File: src/rtl/pair_combine_engine.sv
// Pair-combining datapath: reads A[2i], A[2i+1] and writes one combined result to B[i] per pair.
// Runs start on a start pulse, end with a one-cycle done pulse, and report a sticky ovf flag.
module pair_combine_engine #(
    parameter int DATA_W  = 8,
    parameter int A_DEPTH = 8,
    parameter int A_AW    = $clog2(A_DEPTH),
    localparam int B_AW   = (A_AW > 1) ? A_AW - 1 : 1
) (
    input  logic              clk,
    input  logic              reset,
    input  logic              start,
    input  logic              mode,
    input  logic              a_we,
    input  logic [A_AW-1:0]   a_addr,
    input  logic [DATA_W-1:0] a_wdata,
    input  logic [B_AW-1:0]   b_raddr,
    output logic [DATA_W-1:0] b_rdata,
    output logic              busy,
    output logic              done,
    output logic              ovf
);

    localparam int B_DEPTH = A_DEPTH / 2;
    localparam logic [B_AW-1:0] LAST_IDX   = B_AW'(B_DEPTH - 1);
    localparam logic [B_AW:0]   B_DEPTH_W  = (B_AW + 1)'(B_DEPTH);

    typedef enum logic [2:0] {
        S_IDLE,
        S_RD0,
        S_RD1,
        S_WR,
        S_DONE
    } state_t;

    state_t            state, state_nx;
    logic [B_AW-1:0]   idx;
    logic [DATA_W-1:0] op_a, op_b;
    logic              mode_r;
    logic              ovf_r;

    logic [DATA_W-1:0] mem_a [A_DEPTH];
    logic [DATA_W-1:0] mem_b [B_DEPTH];

    logic              host_ok;
    logic              start_ok;
    logic [B_AW:0]     rd_pair;
    logic [DATA_W-1:0] a_rd;
    logic [DATA_W:0]   sum;
    logic [DATA_W-1:0] result;
    logic              carry;

    assign host_ok  = (state == S_IDLE) || (state == S_DONE);
    assign start_ok = (state == S_IDLE) && start;

    // RD0 fetches the even word of the pair, RD1 the odd word
    always_comb begin
        rd_pair = {idx, (state == S_RD1)};
        a_rd    = mem_a[rd_pair[A_AW-1:0]];
    end

    always_comb begin
        sum    = {1'b0, op_a} + {1'b0, op_b};
        result = '0;
        carry  = 1'b0;
        if (op_a >= op_b) begin
            result = op_a - op_b;
        end else if (mode_r) begin
            result = op_b - op_a;
        end else begin
            result = sum[DATA_W-1:0];
            carry  = sum[DATA_W];
        end
    end

    always_comb begin
        state_nx = state;
        busy     = 1'b0;
        done     = 1'b0;
        case (state)
            S_IDLE: begin
                if (start) state_nx = S_RD0;
            end
            S_RD0: begin
                busy     = 1'b1;
                state_nx = S_RD1;
            end
            S_RD1: begin
                busy     = 1'b1;
                state_nx = S_WR;
            end
            S_WR: begin
                busy     = 1'b1;
                state_nx = (idx == LAST_IDX) ? S_DONE : S_RD0;
            end
            S_DONE: begin
                done     = 1'b1;
                state_nx = S_IDLE;
            end
            default: state_nx = S_IDLE;
        endcase
    end

    always_ff @(posedge clk or posedge reset) begin
        if (reset) begin
            state  <= S_IDLE;
            idx    <= '0;
            op_a   <= '0;
            op_b   <= '0;
            mode_r <= 1'b0;
            ovf_r  <= 1'b0;
        end else begin
            state <= state_nx;
            if (start_ok) begin
                mode_r <= mode;
                ovf_r  <= 1'b0;
                idx    <= '0;
            end
            if (state == S_RD0) op_a <= a_rd;
            if (state == S_RD1) op_b <= a_rd;
            if (state == S_WR) begin
                if (carry) ovf_r <= 1'b1;
                if (idx != LAST_IDX) idx <= idx + 1'b1;
            end
        end
    end

    // Host writes are locked out for the whole run so the operands stay stable
    always_ff @(posedge clk or posedge reset) begin
        if (reset) begin
            for (int unsigned j = 0; j < A_DEPTH; j++) mem_a[j] <= '0;
            for (int unsigned j = 0; j < B_DEPTH; j++) mem_b[j] <= '0;
        end else begin
            if (a_we && host_ok) mem_a[a_addr] <= a_wdata;
            if (state == S_WR)   mem_b[idx]    <= result;
        end
    end

    assign b_rdata = ({1'b0, b_raddr} < B_DEPTH_W) ? mem_b[b_raddr] : '0;
    assign ovf     = ovf_r;

endmodule

File: config.mk
export PLATFORM = ihp-sg13g2
export DESIGN_NAME = pair_combine_engine
export DESIGN_NICKNAME = d
export VERILOG_FILES = /design/src/rtl/pair_combine_engine.sv
export SDC_FILE = /design/constraint.sdc
export NUM_CORES = 1
export LEC_CHECK = 0
export BUFFER_PORTS_ARGS = -buffer_cell sg13g2_buf_2
export CORE_MARGIN = 18
export CORE_UTILIZATION = 50
export CTS_CLUSTER_DIAMETER = 40
export CTS_CLUSTER_SIZE = 7
export DETAILED_ROUTE_END_ITERATION = 7
export PLACE_DENSITY_LB_ADDON = 0.2
export REMOVE_ABC_BUFFERS = 1
export SLEW_MARGIN = 20
export SYNTH_ARGS = -nofsm -noshare
export SYNTH_HDL_FRONTEND = slang
export SYNTH_SLANG_ARGS = --single-unit
export TNS_END_PERCENT = 50
File: constraint.sdc
create_clock -name clk -period 2.32 [get_ports clk]
set_input_delay 0 -clock clk [delete_from_list [all_inputs] [get_ports clk]]
set_output_delay 0 -clock clk [all_outputs]
set_load 0.01 [all_outputs]
File: ihp-sg13g2_excerpts/config.mk
# From ihp-sg13g2/config.mk (excerpt)
# A value set with ?= is a default, which the design's own settings replace.
export DONT_USE_CELLS += \
sg13g2_lgcp_1 \
sg13g2_sighold \
sg13g2_slgcp_1 \
sg13g2_dfrbp_2
export IO_PLACER_V ?= Metal2
export IO_PLACER_H ?= Metal3
export CORE_MARGIN ?= 17.5
export PLACE_DENSITY ?= 0.65
export MIN_ROUTING_LAYER    ?= Metal2
export MAX_ROUTING_LAYER    ?= Metal5
File: ihp-sg13g2_excerpts/tech.lef
# From ihp-sg13g2/lef/sg13g2_tech.lef (excerpt)
LAYER Metal1
  TYPE ROUTING ;
  DIRECTION HORIZONTAL ;
  PITCH 0.42 ;
  WIDTH 0.16 ;
END Metal1
LAYER Metal2
  TYPE ROUTING ;
  DIRECTION VERTICAL ;
  PITCH 0.48 ;
  WIDTH 0.20 ;
END Metal2
LAYER Metal3
  TYPE ROUTING ;
  DIRECTION HORIZONTAL ;
  PITCH 0.42 ;
  WIDTH 0.20 ;
END Metal3
LAYER Metal4
  TYPE ROUTING ;
  DIRECTION VERTICAL ;
  PITCH 0.48 ;
  WIDTH 0.20 ;
END Metal4
LAYER Metal5
  TYPE ROUTING ;
  DIRECTION HORIZONTAL ;
  PITCH 0.42 ;
  WIDTH 0.20 ;
END Metal5
# From ihp-sg13g2/lef/sg13g2_stdcell.lef (excerpt)
SITE CoreSite
  CLASS CORE ;
  SIZE 0.48 BY 3.78 ;
END CoreSite
File: ihp-sg13g2_excerpts/setRC.tcl
# From ihp-sg13g2/setRC.tcl (excerpt)
# kohm/um and pF/um, for estimates until the routed wires are extracted.
set_layer_rc -layer Metal2 -resistance 2.53519E-03 -capacitance 1.69121E-04
set_layer_rc -layer Metal3 -resistance 1.54329E-03 -capacitance 1.82832E-04
set_layer_rc -layer Metal4 -resistance 6.31424E-04 -capacitance 1.66454E-04
set_layer_rc -layer Metal5 -resistance 6.84051E-04 -capacitance 8.57431E-05
set_wire_rc -signal -resistance 2.07259E-03 -capacitance 1.73072E-04
set_wire_rc -clock -resistance 2.48603E-03 -capacitance 1.44812E-04
File: ihp-sg13g2_excerpts/cells.lib
/* An excerpt, not the whole library; the values are those that the flow read. Cells: for some kinds
   of gate, the type with the most instances after synthesis of the first run. Some cells of the
   worst setup path after synthesis of the first run are included. Some of that path's arcs have
   their delay table, with only the index points near the path's slews and loads. Where several
   tables fit an arc's edges, the slowest sets its delay; tables that set no delay on this path are
   left out. The other tables are samples, cut to their first index points. Everything else is left
   out. */
/* ihp-sg13g2/lib/sg13g2_stdcell_typ_1p20V_25C.lib */
library (sg13g2_stdcell_typ_1p20V_25C) {
  delay_model : table_lookup;
  capacitive_load_unit (1,pf);
  leakage_power_unit : "1pW";
  time_unit : "1ns";
  voltage_unit : "1V";
  nom_temperature : 25;
  nom_voltage : 1.2;
  operating_conditions (sg13g2_stdcell_typ_1p20V_25C) {
    process : 1;
    temperature : 25;
    voltage : 1.2;
  }
  power_lut_template (POWER_7x7ds1) {
    variable_1 : input_transition_time;
    variable_2 : total_output_net_capacitance;
  }
  lu_table_template (TIMING_DELAY_7x7ds1) {
    variable_1 : input_net_transition;
    variable_2 : total_output_net_capacitance;
  }
  power_lut_template (passive_POWER_7x1ds1) {
    variable_1 : input_transition_time;
  }
  cell (sg13g2_buf_16) {
    area : 45.36;
    pin (X) {
      direction : "output";
      function : "A";
      max_capacitance : 4.8;
      timing () {
        related_pin : "A";
        timing_sense : positive_unate;
        timing_type : combinational;
        cell_fall (TIMING_DELAY_7x7ds1) {
          index_1 ("0.0186, 0.0966, 0.174");
          index_2 ("0.001, 0.3744, 0.624");
          values ( \
            "0.0631229, 0.12956, 0.165312", \
            "0.100157, 0.167888, 0.203552", \
            "0.124746, 0.194519, 0.230303" \
          );
        }
      }
    }
    pin (A) {
      direction : "input";
      capacitance : 0.0170499;
    }
  }
  cell (sg13g2_dfrbpq_1) {
    area : 48.9888;
    cell_leakage_power : 510.516;
    pin (Q) {
      direction : "output";
      function : "IQ";
      max_capacitance : 0.3;
      timing () {
        related_pin : "CLK";
        timing_sense : non_unate;
        timing_type : rising_edge;
        cell_fall (TIMING_DELAY_7x7ds1) {
          index_1 ("0.0186, 0.0966");
          index_2 ("0.001, 0.0234");
          values ( \
            "0.154285, 0.209118", \
            "0.191894, 0.246853" \
          );
        }
      }
    }
    pin (CLK) {
      direction : "input";
      capacitance : 0.00276968;
      internal_power () {
        rise_power (passive_POWER_7x1ds1) {
          index_1 ("0.0186, 0.0966, 0.174");
          values ( \
            "0.0110468, 0.0106605, 0.0106869" \
          );
        }
      }
    }
    pin (D) {
      direction : "input";
      capacitance : 0.00141962;
    }
    pin (RESET_B) {
      direction : "input";
      capacitance : 0.00508666;
    }
    ff (IQ,IQN) {
      clear : "RESET_B'";
      clocked_on : "CLK";
      next_state : "D";
    }
  }
  cell (sg13g2_mux2_1) {
    area : 18.144;
    cell_leakage_power : 246.339;
    pin (X) {
      direction : "output";
      function : "(!S*A0)+(S*A1)";
      max_capacitance : 0.3;
      timing () {
        related_pin : "A0";
        timing_sense : positive_unate;
        timing_type : combinational;
        cell_fall (TIMING_DELAY_7x7ds1) {
          index_1 ("0.0186, 0.0966, 0.174");
          index_2 ("0.001, 0.0234, 0.039");
          values ( \
            "0.0971854, 0.171616, 0.209093", \
            "0.128783, 0.204304, 0.241968", \
            "0.152721, 0.23051, 0.268471" \
          );
        }
      }
      internal_power () {
        related_pin : "S";
        rise_power (POWER_7x7ds1) {
          index_1 ("0.0186, 0.0966");
          index_2 ("0.001, 0.0234");
          values ( \
            "0.00907677, 0.00945737", \
            "0.00898543, 0.00934673" \
          );
        }
      }
    }
    pin (A0) {
      direction : "input";
      capacitance : 0.00278055;
    }
    pin (A1) {
      direction : "input";
      capacitance : 0.00288461;
    }
    pin (S) {
      direction : "input";
      capacitance : 0.00505031;
    }
  }
  cell (sg13g2_nand2_1) {
    area : 7.2576;
    cell_leakage_power : 81.2456;
    pin (Y) {
      direction : "output";
      function : "!(A*B)";
      max_capacitance : 0.3;
    }
    pin (A) {
      direction : "input";
      capacitance : 0.00288593;
    }
    pin (B) {
      direction : "input";
      capacitance : 0.00297812;
    }
  }
  cell (sg13g2_nand2b_1) {
    area : 9.072;
    pin (Y) {
      direction : "output";
      function : "!(!A_N*B)";
      max_capacitance : 0.3;
      timing () {
        related_pin : "A_N";
        timing_sense : positive_unate;
        timing_type : combinational;
        cell_fall (TIMING_DELAY_7x7ds1) {
          index_1 ("0.0186, 0.0966");
          index_2 ("0.001, 0.0234");
          values ( \
            "0.0626503, 0.158686", \
            "0.0948581, 0.191487" \
          );
        }
      }
    }
    pin (A_N) {
      direction : "input";
      capacitance : 0.00224218;
    }
    pin (B) {
      direction : "input";
      capacitance : 0.00302537;
    }
  }
  cell (sg13g2_o21ai_1) {
    area : 9.072;
    pin (Y) {
      direction : "output";
      function : "!((A1+A2)*B1)";
      max_capacitance : 0.3;
      timing () {
        related_pin : "A1";
        timing_sense : negative_unate;
        timing_type : combinational;
        cell_fall (TIMING_DELAY_7x7ds1) {
          index_1 ("0.174, 0.3294, 0.6408");
          index_2 ("0.001, 0.0234");
          values ( \
            "0.089886, 0.206298", \
            "0.11147, 0.254549", \
            "0.137592, 0.328458" \
          );
        }
      }
    }
    pin (A1) {
      direction : "input";
      capacitance : 0.00337155;
    }
    pin (A2) {
      direction : "input";
      capacitance : 0.0033406;
    }
    pin (B1) {
      direction : "input";
      capacitance : 0.00320963;
    }
  }
  cell (sg13g2_or2_1) {
    area : 9.072;
    pin (X) {
      direction : "output";
      function : "(A+B)";
      max_capacitance : 0.3;
      timing () {
        related_pin : "B";
        timing_sense : positive_unate;
        timing_type : combinational;
        cell_rise (TIMING_DELAY_7x7ds1) {
          index_1 ("0.174, 0.3294");
          index_2 ("0.001, 0.0234, 0.039");
          values ( \
            "0.107793, 0.174958, 0.218268", \
            "0.137422, 0.208057, 0.251153" \
          );
        }
      }
    }
    pin (A) {
      direction : "input";
      capacitance : 0.00246875;
    }
    pin (B) {
      direction : "input";
      capacitance : 0.00229712;
    }
  }
  cell (sg13g2_xnor2_1) {
    area : 14.5152;
    pin (Y) {
      direction : "output";
      function : "!(A^B)";
      max_capacitance : 0.3;
      timing () {
        related_pin : "B";
        timing_sense : positive_unate;
        timing_type : combinational;
        when : "A";
        cell_fall (TIMING_DELAY_7x7ds1) {
          index_1 ("0.0186, 0.0966, 0.174");
          index_2 ("0.001, 0.0234");
          values ( \
            "0.0719399, 0.16319", \
            "0.103958, 0.197621", \
            "0.124748, 0.219568" \
          );
        }
      }
    }
    pin (A) {
      direction : "input";
      capacitance : 0.00562179;
    }
    pin (B) {
      direction : "input";
      capacitance : 0.00508831;
    }
  }
}
### Use of the excerpt's cells after synthesis of the first run

Cells by type:

| cell type | number | total area (um^2) |
|---|---|---|
| dfrbpq_1 | 119 | 5829.7 |
| mux2_1 | 104 | 1887.0 |
| nand2_1 | 48 | 348.4 |
| o21ai_1 | 47 | 426.4 |
| nand2b_1 | 10 | 90.7 |
| or2_1 | 9 | 81.6 |
| xnor2_1 | 8 | 116.1 |
| buf_16 | 1 | 45.4 |
| other types (25) | 235 | 2850.2 |
| all cells | 581 | 11675.4 |

### Worst setup path after synthesis of the first run, arc by arc

OpenSTA, ideal clock, no wires.

| start of the path | value |
|---|---|
| path kind | reg-to-reg |
| clock arrival at the launching flip-flop | 0.0000 ns |

Arcs:

| cell type | arc | transitions | slew at the input (ns) | output load (pF) | cell delay (ns) |
|---|---|---|---|---|---|
| dfrbpq_1 | CLK to Q | rise to fall | 0.0000 | 0.0168 | 0.1839 |
| buf_16 | A to X | fall to fall | 0.0597 | 0.0298 | 0.0878 |
| nand2b_1 | A_N to Y | fall to fall | 0.0230 | 0.0060 | 0.0859 |
| a221oi_1 | B1 to Y | fall to rise | 0.0500 | 0.0100 | 0.1872 |
| o21ai_1 | A1 to Y | rise to fall | 0.1927 | 0.0080 | 0.1299 |
| a21o_1 | A2 to X | fall to fall | 0.0849 | 0.0036 | 0.1345 |
| buf_4 | A to X | fall to fall | 0.0296 | 0.0202 | 0.0811 |
| a221oi_1 | A1 to Y | fall to rise | 0.0307 | 0.0088 | 0.1812 |
| or2_1 | B to X | rise to rise | 0.1787 | 0.0087 | 0.1318 |
| buf_8 | A to X | rise to rise | 0.0502 | 0.0238 | 0.0801 |
| mux2_1 | S to X | rise to fall | 0.0268 | 0.0051 | 0.1541 |
| xnor2_1 | B to Y | fall to fall | 0.0413 | 0.0113 | 0.1234 |
| mux2_1 | A0 to X | fall to fall | 0.0887 | 0.0014 | 0.1270 |

| end of the path | value |
|---|---|
| data arrival time | 1.6878 ns |
| required time | 2.1978 ns |
| slack | 0.5100 ns |

==> summary by stage, run 1 <==
Finish
The synthesis-to-layout area growth is 16.0%. The most common library cell in the layout ignoring fill and taps is dfrbpq_1. The top cell types in the final layout, fill and taps aside, are dfrbpq_1, mux2_1, buf_1, nand2_1, o21ai_1. For this run, the post-layout net count is 687.

For this run, the share of the core covered by cells in the final layout is 0.589. The antenna cell count is 0. The number of filler cells placed in the layout is 1132. The fraction of final layout cells with drive strength greater than 1 is 0.120.

Timing
The clock period minus final worst setup slack is 2070 ps. The number of setup violations in the final report is 0. The number of pins with negative max-slew slack in the final report is 0. The relative slew slack is 0.802.

The transition time at the pin with the least slew margin is 497 ps. The maximum clock frequency is 0.484 GHz. The number of max-fanout violations in the final report is 1.

The count of endpoints failing hold in the final timing report is 0. After routing, the total negative slack on setup checks comes to 0 ps. Setup repair after global routing left no endpoint under its margin. The ratio of final minimum period to clock period is 0.890. The final worst clock skew is 5.42 ps.

Die
The vertical die dimension is 189 um. Pin placement for this block handled 29 I/O pins. For this floorplan the total number of well-tap instances is 0. The core region is 23000 sq um.

The floorplan has 40 rows. The floorplan step set the die width to 189 um. For this configuration, the core starts out at a cell density of 0.507. The area of the die is 35600 sq um.

Hold path
The worst hold path was traced through 3 stages. The hold path startpoint is a_addr[0]. The class of the tightest hold or removal check is input pin to flop. The hold path endpoint is mem_a[18].

Worst setup path
The worst setup path is of the flop to flop kind. The largest individual stage delay along the critical path comes from the cell a221oi_1. STA classifies the critical path endpoint as a flop. The worst endpoint required time is 2560 ps. In this run the critical register-to-register path is captured at mem_b[17]. Of all nets on the critical path, the largest fanout is 8. The top cell family by delay on the critical path is compound AO/OA/AOI/OAI gates. Counting cells, the worst reg-to-reg path comes to 9. The worst register-to-register path begins at op_b[1]. The worst path buffer plus inverter count is 0. The maximum single-stage delay on the critical path is 310 ps. The most repeated library cell on the critical path is a221oi_1. Walking the worst path, the cells encountered are nand2b_2 > a221oi_1 > o21ai_1 > a21o_1 > a221oi_1 > or2_1 > a21oi_2 > a221oi_1 > o21ai_1.

At the worst endpoint, the arrival time is 2300 ps. The nature of the critical path startpoint is a flop. The start point of the critical path is op_b[1]. In this run the register-to-register setup slack is 250 ps.

Detailed routing
The remaining number of nets flagged by the antenna check after routing is 0. The number of remaining DRC errors is 0. In the detailed route, the total length drawn on Metal4 is 270 um. The total routed wirelength is 19700 um.

In the detailed route, the total length drawn on Metal3 is 8790 um. For this block, the via count after detailed routing is 4542. The detailed router finished its first iteration with 216 violations. Using the TritonRoute via totals, the vias-per-cell ratio works out to 6.72. The Metal2 routed wirelength after detailed routing is 10700 um. After detailed routing, the average wire length per cell comes to 29.2 um. The number of detailed-routing iterations run before antenna repair is 4.

Placement
The wire-length estimate of the detail-placed layout is 14300 um. The number of buffers inserted by port buffering is 28. The final weighted congestion in routability-driven placement is 0.479.

Outcome
The final reports fail on max-fanout violations. The flow ran to the end, but the final reports show violations.

Global route
For this run the aggregate overflow at the end of global routing stands at 0. The initial antenna violation count came to 0. The first global-routing pass estimated 31500 um of wire.

For this run, the total global-route usage over all layers was measured as 0.0763. The via count of the first global-routing pass is 4720. The largest net degree at the start of global routing is 17.

Clocking
The number of levels in the clock H-tree is 5. The TritonCTS sink count is 119. The buffers inserted during post-CTS setup optimization is 0.

Clock-pin slew was measured on the worst setup and hold paths at 20 ps. In this run the clock root is driven by a buf_8. The maximum clock insertion buffer count is 3. The CTS tree is built.

The source-to-sink clock delay at the later pin of the worst-skew pair is 370 ps. Clock tree synthesis inserted a total of 49 buffers.

Yosys
The cell area after technology mapping is 11700 sq um. The most used flip-flop cell after synthesis is dfrbpq_1. dfrbpq_1 takes more of the synthesized area than any other cell. Each instance of the synthesized netlist takes up on average 20.1 sq um. For this run, the register share of the synthesized area comes to 0.499. The share of synthesized area in the top cell type comes to 0.499.

In this run, synthesis produced a sequential element count of 119. By area the synthesized netlist is led by dfrbpq_1, mux2_1, mux4_1, o21ai_1, nand2_1. Synthesis produced 581 cells. For this run, the number of Yosys warnings is 1. The synthesized netlist contains 33 unique library cells.

Pwr
VDD sags by at most 7.71 mV. After layout, the design draws a total of 0.0103 W. In this run the power density over the cells is 758 nW/um^2. Summed over all cells, the static leakage comes to 703 nW.

Flow run
The tool flagged a number of max-cap violations equal to 0.
-- stage by stage --
step | instances | hold WS, ps | setup slack (ps) | cell area, sq um
finish | 676 | 75.0 | 254 | 13500
detailed placement | 606 | 193 | 316 | 11800
CTS | 676 | 48.0 | 303 | 13500
floorplan | 528 | 95.8 | 73.4 | 11200
global placement | 606 | 196 | 408 | 11800
global route | 676 | 56.3 | 84.1 | 13500
-- what timing repair did --
| action | CTS | global route |
|---|---|---|
| gates resized for setup | 0 | 0 |
| hold buffers | 12 | 0 |
| hold endpoints to repair | 71 | 0 |
-- power by group --
group	total [W]	switching, W	internal (W)
Sequential	0.00441	0.000383	0.00403
Combinational	0.00300	0.00142	0.00158
Clock	0.00285	0.000801	0.00205
-- cells in the mapped netlist (2+ instances only) --
| cell type | instances |
|---|---|
| or2_1 | 9 |
| nor4_1 | 2 |
| a22oi_1 | 6 |
| mux4_1 | 24 |
| and2_1 | 13 |
| nand4_1 | 7 |
| a21oi_1 | 20 |
| and3_1 | 6 |
| or3_1 | 2 |
| buf_1 | 46 |
| dfrbpq_1 | 119 |
| o21ai_1 | 47 |
| nand2_1 | 48 |
| xor2_1 | 3 |
| inv_1 | 16 |
| a221oi_1 | 7 |
| nand3_1 | 15 |
| nand3b_1 | 2 |
| nor2_1 | 32 |
| xnor2_1 | 8 |
| nand2b_1 | 10 |
| nor2b_1 | 11 |
| mux2_1 | 104 |
| nor3_1 | 7 |
| buf_8 | 4 |
| a21o_1 | 6 |
-- cell families (layout without fill, tap and decap cells) --
family / after synthesis / in the layout / share of synthesized area
AOI/OAI and AO/OA: 87 / 87 / 0.0741
muxes: 128 / 128 / 0.240
DFF: 119 / 119 / 0.499
buffers and inverters: 69 / 164 / 0.0500
and+or+nand+nor: 167 / 167 / 0.123
xor gates and xnor gates: 11 / 11 / 0.0137
-- area by class of cell --
class	count	area, sq um	share of cell area
timing repair buffer	90	813	0.0600
inverter	16	87.1	0.00643
clock inverter	9	49.0	0.00362
clock buffer	49	1500	0.111
multi-input combinational	393	5260	0.388
sequential	119	5830	0.430
-- worst max-delay path by stage --
| stage | end | slack (ps) | cells after the start |
|---|---|---|---|
| 2_1_floorplan | idx[0] | 70 | 1 |
| 3_3_place_gp | mem_b[17] | 410 | 9 |
| 3_5_place_dp | mem_b[17] | 320 | 9 |
| 4_1_cts | mem_b[17] | 300 | 9 |
| 5_1_grt | mem_b[17] | 80 | 9 |
| 6_report | mem_b[17] | 250 | 9 |
-- flip-flops by register name, indices dropped and copies added (netlist names) --
register,count
mem_a,64
mode_r,1
op_a,8
op_b,8
ovf,1
idx,2
mem_b,32
state,3
-- layer usage --
layer   part of all wire  GRT usage  up-vias
Metal5                 0          0        -
Metal4             0.014          0        0
Metal3              0.45      0.120       44
Metal2              0.54      0.193     2130
Metal1                 -          -     2368
-- worst min-delay path: cells and delay by family --
family                 cells  cell delay, ps
buffers and inverters      1              80
multiplexers               1             170
AND/OR/NAND/NOR            1             160
Power figures use the tool's default switching activity.
==> run 2: changes to the inputs <==
==> constraint.sdc (replaced) <==
create_clock -name clk -period 2.32 [get_ports clk]
set_input_delay 0.232 -clock clk [delete_from_list [all_inputs] [get_ports clk]]
set_output_delay 0.232 -clock clk [all_outputs]
set_load 0.01 [all_outputs]
==> summary by stage, run 2 (synthesis results as in run 1) <==
Outcome
Status: finished with violations (unchanged). Violations in the final reports: max-fanout violations (unchanged).

Timing
The number of pins with negative max-slew slack in the final report is 0 (unchanged). The count of endpoints failing hold in the final timing report is 0 (unchanged). The clock period minus final worst setup slack is 2020 ps (was 2070 ps). The maximum clock frequency is 0.496 GHz (was 0.484 GHz). The number of max-fanout violations in the final report is 1 (unchanged).

RSZ-0062 raised after global routing: no (unchanged). The relative slew slack came to 0.816 (was 0.802). The transition time at the pin with the least slew margin came to 461 ps (was 497 ps).

The minimum setup slack in the final design came to 303 ps (was 254 ps). The number of setup violations in the final report is 0 (unchanged). The final-layout worst hold slack is 73.5 ps (was 75.0 ps). The ratio of final minimum period to clock period is 0.870 (was 0.890). The final worst clock skew is 11.0 ps (was 5.42 ps).

Global route
The global-route wire length before repair is 31600 um (was 31500 um). The aggregate global routing overflow came to 0 (unchanged). The global-route usage over all layers is 0.0772 (was 0.0763).

The via count of the first global-routing pass was 4776 (was 4720). The initial antenna violation count is 0 (unchanged). The largest net degree at the start of global routing is 17 (unchanged).

Pwr
The total power density per cell area is 767 nW/um^2 (was 758 nW/um^2). The sequential power share was 0.430 (about the same). The total leakage power is 708 nW (was 703 nW).

The switching share of power came to 0.254 (about the same). The internal power summed over all cells is 0.00764 W (was 0.00766 W). The maximum vdd drop was 6.08 mV (was 7.71 mV). The switching component of the power was 0.00260 W (about the same). The share of power burned in the clock network is 0.279 (was 0.278). The combinational share of power came to 0.292 (was 0.293).

Finish
The most flop-heavy register is mem_a (unchanged). The flip-flop count of the largest register, all copies and words added came to 64 (unchanged). The fraction of final layout cells with drive strength greater than 1 is 0.128 (was 0.120). The antenna cell count is 0 (unchanged).

Highest-count cells in the layout ignoring fill and taps: dfrbpq_1, mux2_1, nand2_1, o21ai_1, buf_1 (was dfrbpq_1, mux2_1, buf_1, nand2_1, o21ai_1). The area used by multi-input combinational logic is 5260 sq um (unchanged). The final net count came to 674 (was 687). Top Registers: mem_a (64), mem_b (32) (unchanged).

The number of standard cells in the layout, taps in and fillers out is 663 (was 676). The utilization after layout is 0.580 (was 0.589). The area taken by flip-flops and latches is 5830 sq um (unchanged). The synthesis-to-layout area growth came to 14.3% (was 16.0%). The number of filler cells placed in the layout is 1147 (was 1132). The most common library cell in the layout ignoring fill and taps was dfrbpq_1 (unchanged).

Clocking
The maximum clock insertion buffer count was 3 (unchanged). The CTS tree was built (unchanged). The TritonCTS sink count is 119 (unchanged). The buffers inserted during post-CTS setup optimization is 0 (unchanged). The number of levels in the clock H-tree is 5 (unchanged). The number of buffers inserted for hold repair after clock tree synthesis came to 0 (was 12). The source-to-sink clock delay at the later pin of the worst-skew pair came to 370 ps (about the same). The number of instances resized during post-cts repair is 0 (unchanged).

The clock slew at the register clock pins of the worst setup and hold paths is 20 ps (about the same). The CTS buffer count is 49 (unchanged). The root cell of the clock tree is buf_8 (unchanged).

Hold path
The class of the tightest hold or removal check is input pin to flop (unchanged). The instance count along the most critical hold path is 2 (was 3).

Detailed routing
The remaining number of nets flagged by the antenna check after routing is 0 (unchanged). The initial DRC count came to 271 (was 216). The number of remaining DRC errors came to 0 (unchanged). The Metal2 routed wirelength after detailed routing is 10500 um (was 10700 um).

The uppermost layer routed is Metal4 (unchanged). The total Metal3 wirelength after detailed routing came to 8760 um (was 8790 um). The number of detailed-routing iterations run before antenna repair is 4 (unchanged).

The routed via count was 4551 (was 4542). The routed length per instance is 29.7 um (was 29.2 um). The number of vias per cell is 6.86 (was 6.72). The Metal4 routed wirelength is 418 um (was 270 um). The total routed wirelength is 19700 um (about the same).

Placement
The number of buffers inserted by port buffering was 28 (unchanged). The worst setup timing slack at the placement stage is 311 ps (was 316 ps). The final weighted congestion in routability-driven placement was 0.480 (was 0.479). The half-perimeter wire length after detailed placement is 14300 um (about the same). The number of cells in the design after placement is 605 (was 606).

Die
The number of cell rows is 40 (unchanged). The well tap count is 0 (unchanged). The core area is 23000 sq um (unchanged). The number of top-level design ports is 29 (unchanged). The width of the die was 189 um (unchanged). The initial core utilization is 0.507 (unchanged). The area of the die is 35600 sq um (unchanged).

The vertical die dimension came to 189 um (unchanged).

Worst setup path
The count of cells along the worst register-to-register path is 9 (unchanged). The startpoint-to-endpoint class of the critical path is flop to flop (unchanged). The signal arrival time at the worst endpoint is 2250 ps (was 2300 ps).

The worst endpoint required time is 2550 ps (was 2560 ps). The maximum fanout count along the critical path is 8 (unchanged). The nature of the critical path startpoint is a flop (unchanged). The element type at the critical path end is a flop (unchanged).

Flow run
The count of max-cap constraint violations is 0 (unchanged).
-- run 2: cell types whose count changed in the layout (fill, tap and decap cells not counted) --
cell	previous run	this run
dlygate4sd3_1	12	0
buf_2	28	32
buf_1	50	45
-- run 2: final timing paths --
kind                              to  slack, ps  startpoint
max in group asynchronous  mem_b[23]       1390       reset
max                        mem_b[17]        300     op_a[1]
min reg2reg                 mem_b[9]        280    mem_b[9]
max reg2reg                mem_b[17]        300     op_a[1]
min                           mode_r         70        mode
min in group asynchronous  mem_a[48]        220       reset
-- run 2: routing by layer --
metal | GRT usage | vias up
Metal1 | - | 2341
Metal2 | 0.196 | 2138
Metal3 | 0.121 | 72
Metal4 | 0 | 0
Metal5 | 0 | -
-- run 2: layout make-up --
class                           instances  area share
Clock buffer                           49       0.113
Sequential cell                       119       0.437
Timing Repair Buffer                   77      0.0462
Clock inverter                          9     0.00367
Multi-Input combinational cell        393       0.394
Inverter                               16     0.00652
-- run 2: power groups by stage --
stage	Clock, W	Sequential (W)	Combinational, W
2_1_floorplan	0	0.00440	0.00229
3_3_place_gp	0	0.00440	0.00295
3_5_place_dp	0	0.00443	0.00299
4_1_cts	0.00287	0.00441	0.00301
5_1_grt	0.00299	0.00448	0.00329
6_report	0.00285	0.00440	0.00299
-- run 2: stage by stage --
stage / TNS [ps] / power, W / area (sq um)
floorplan: -18880 / 0.00669 / 11200
global placement: 0 / 0.00734 / 11800
detailed placement: 0 / 0.00741 / 11800
CTS: 0 / 0.0103 / 13300
global route: 0 / 0.0108 / 13300
finish: 0 / 0.0102 / 13300
-- run 2: critical path, stage by stage (launching register included) --
cell,delay (ps)
dfrbpq_1,230
nand2b_2,150
a221oi_1,240
o21ai_1,150
a21o_1,200
a221oi_1,230
or2_1,200
a21oi_2,80
a221oi_1,280
o21ai_1,120
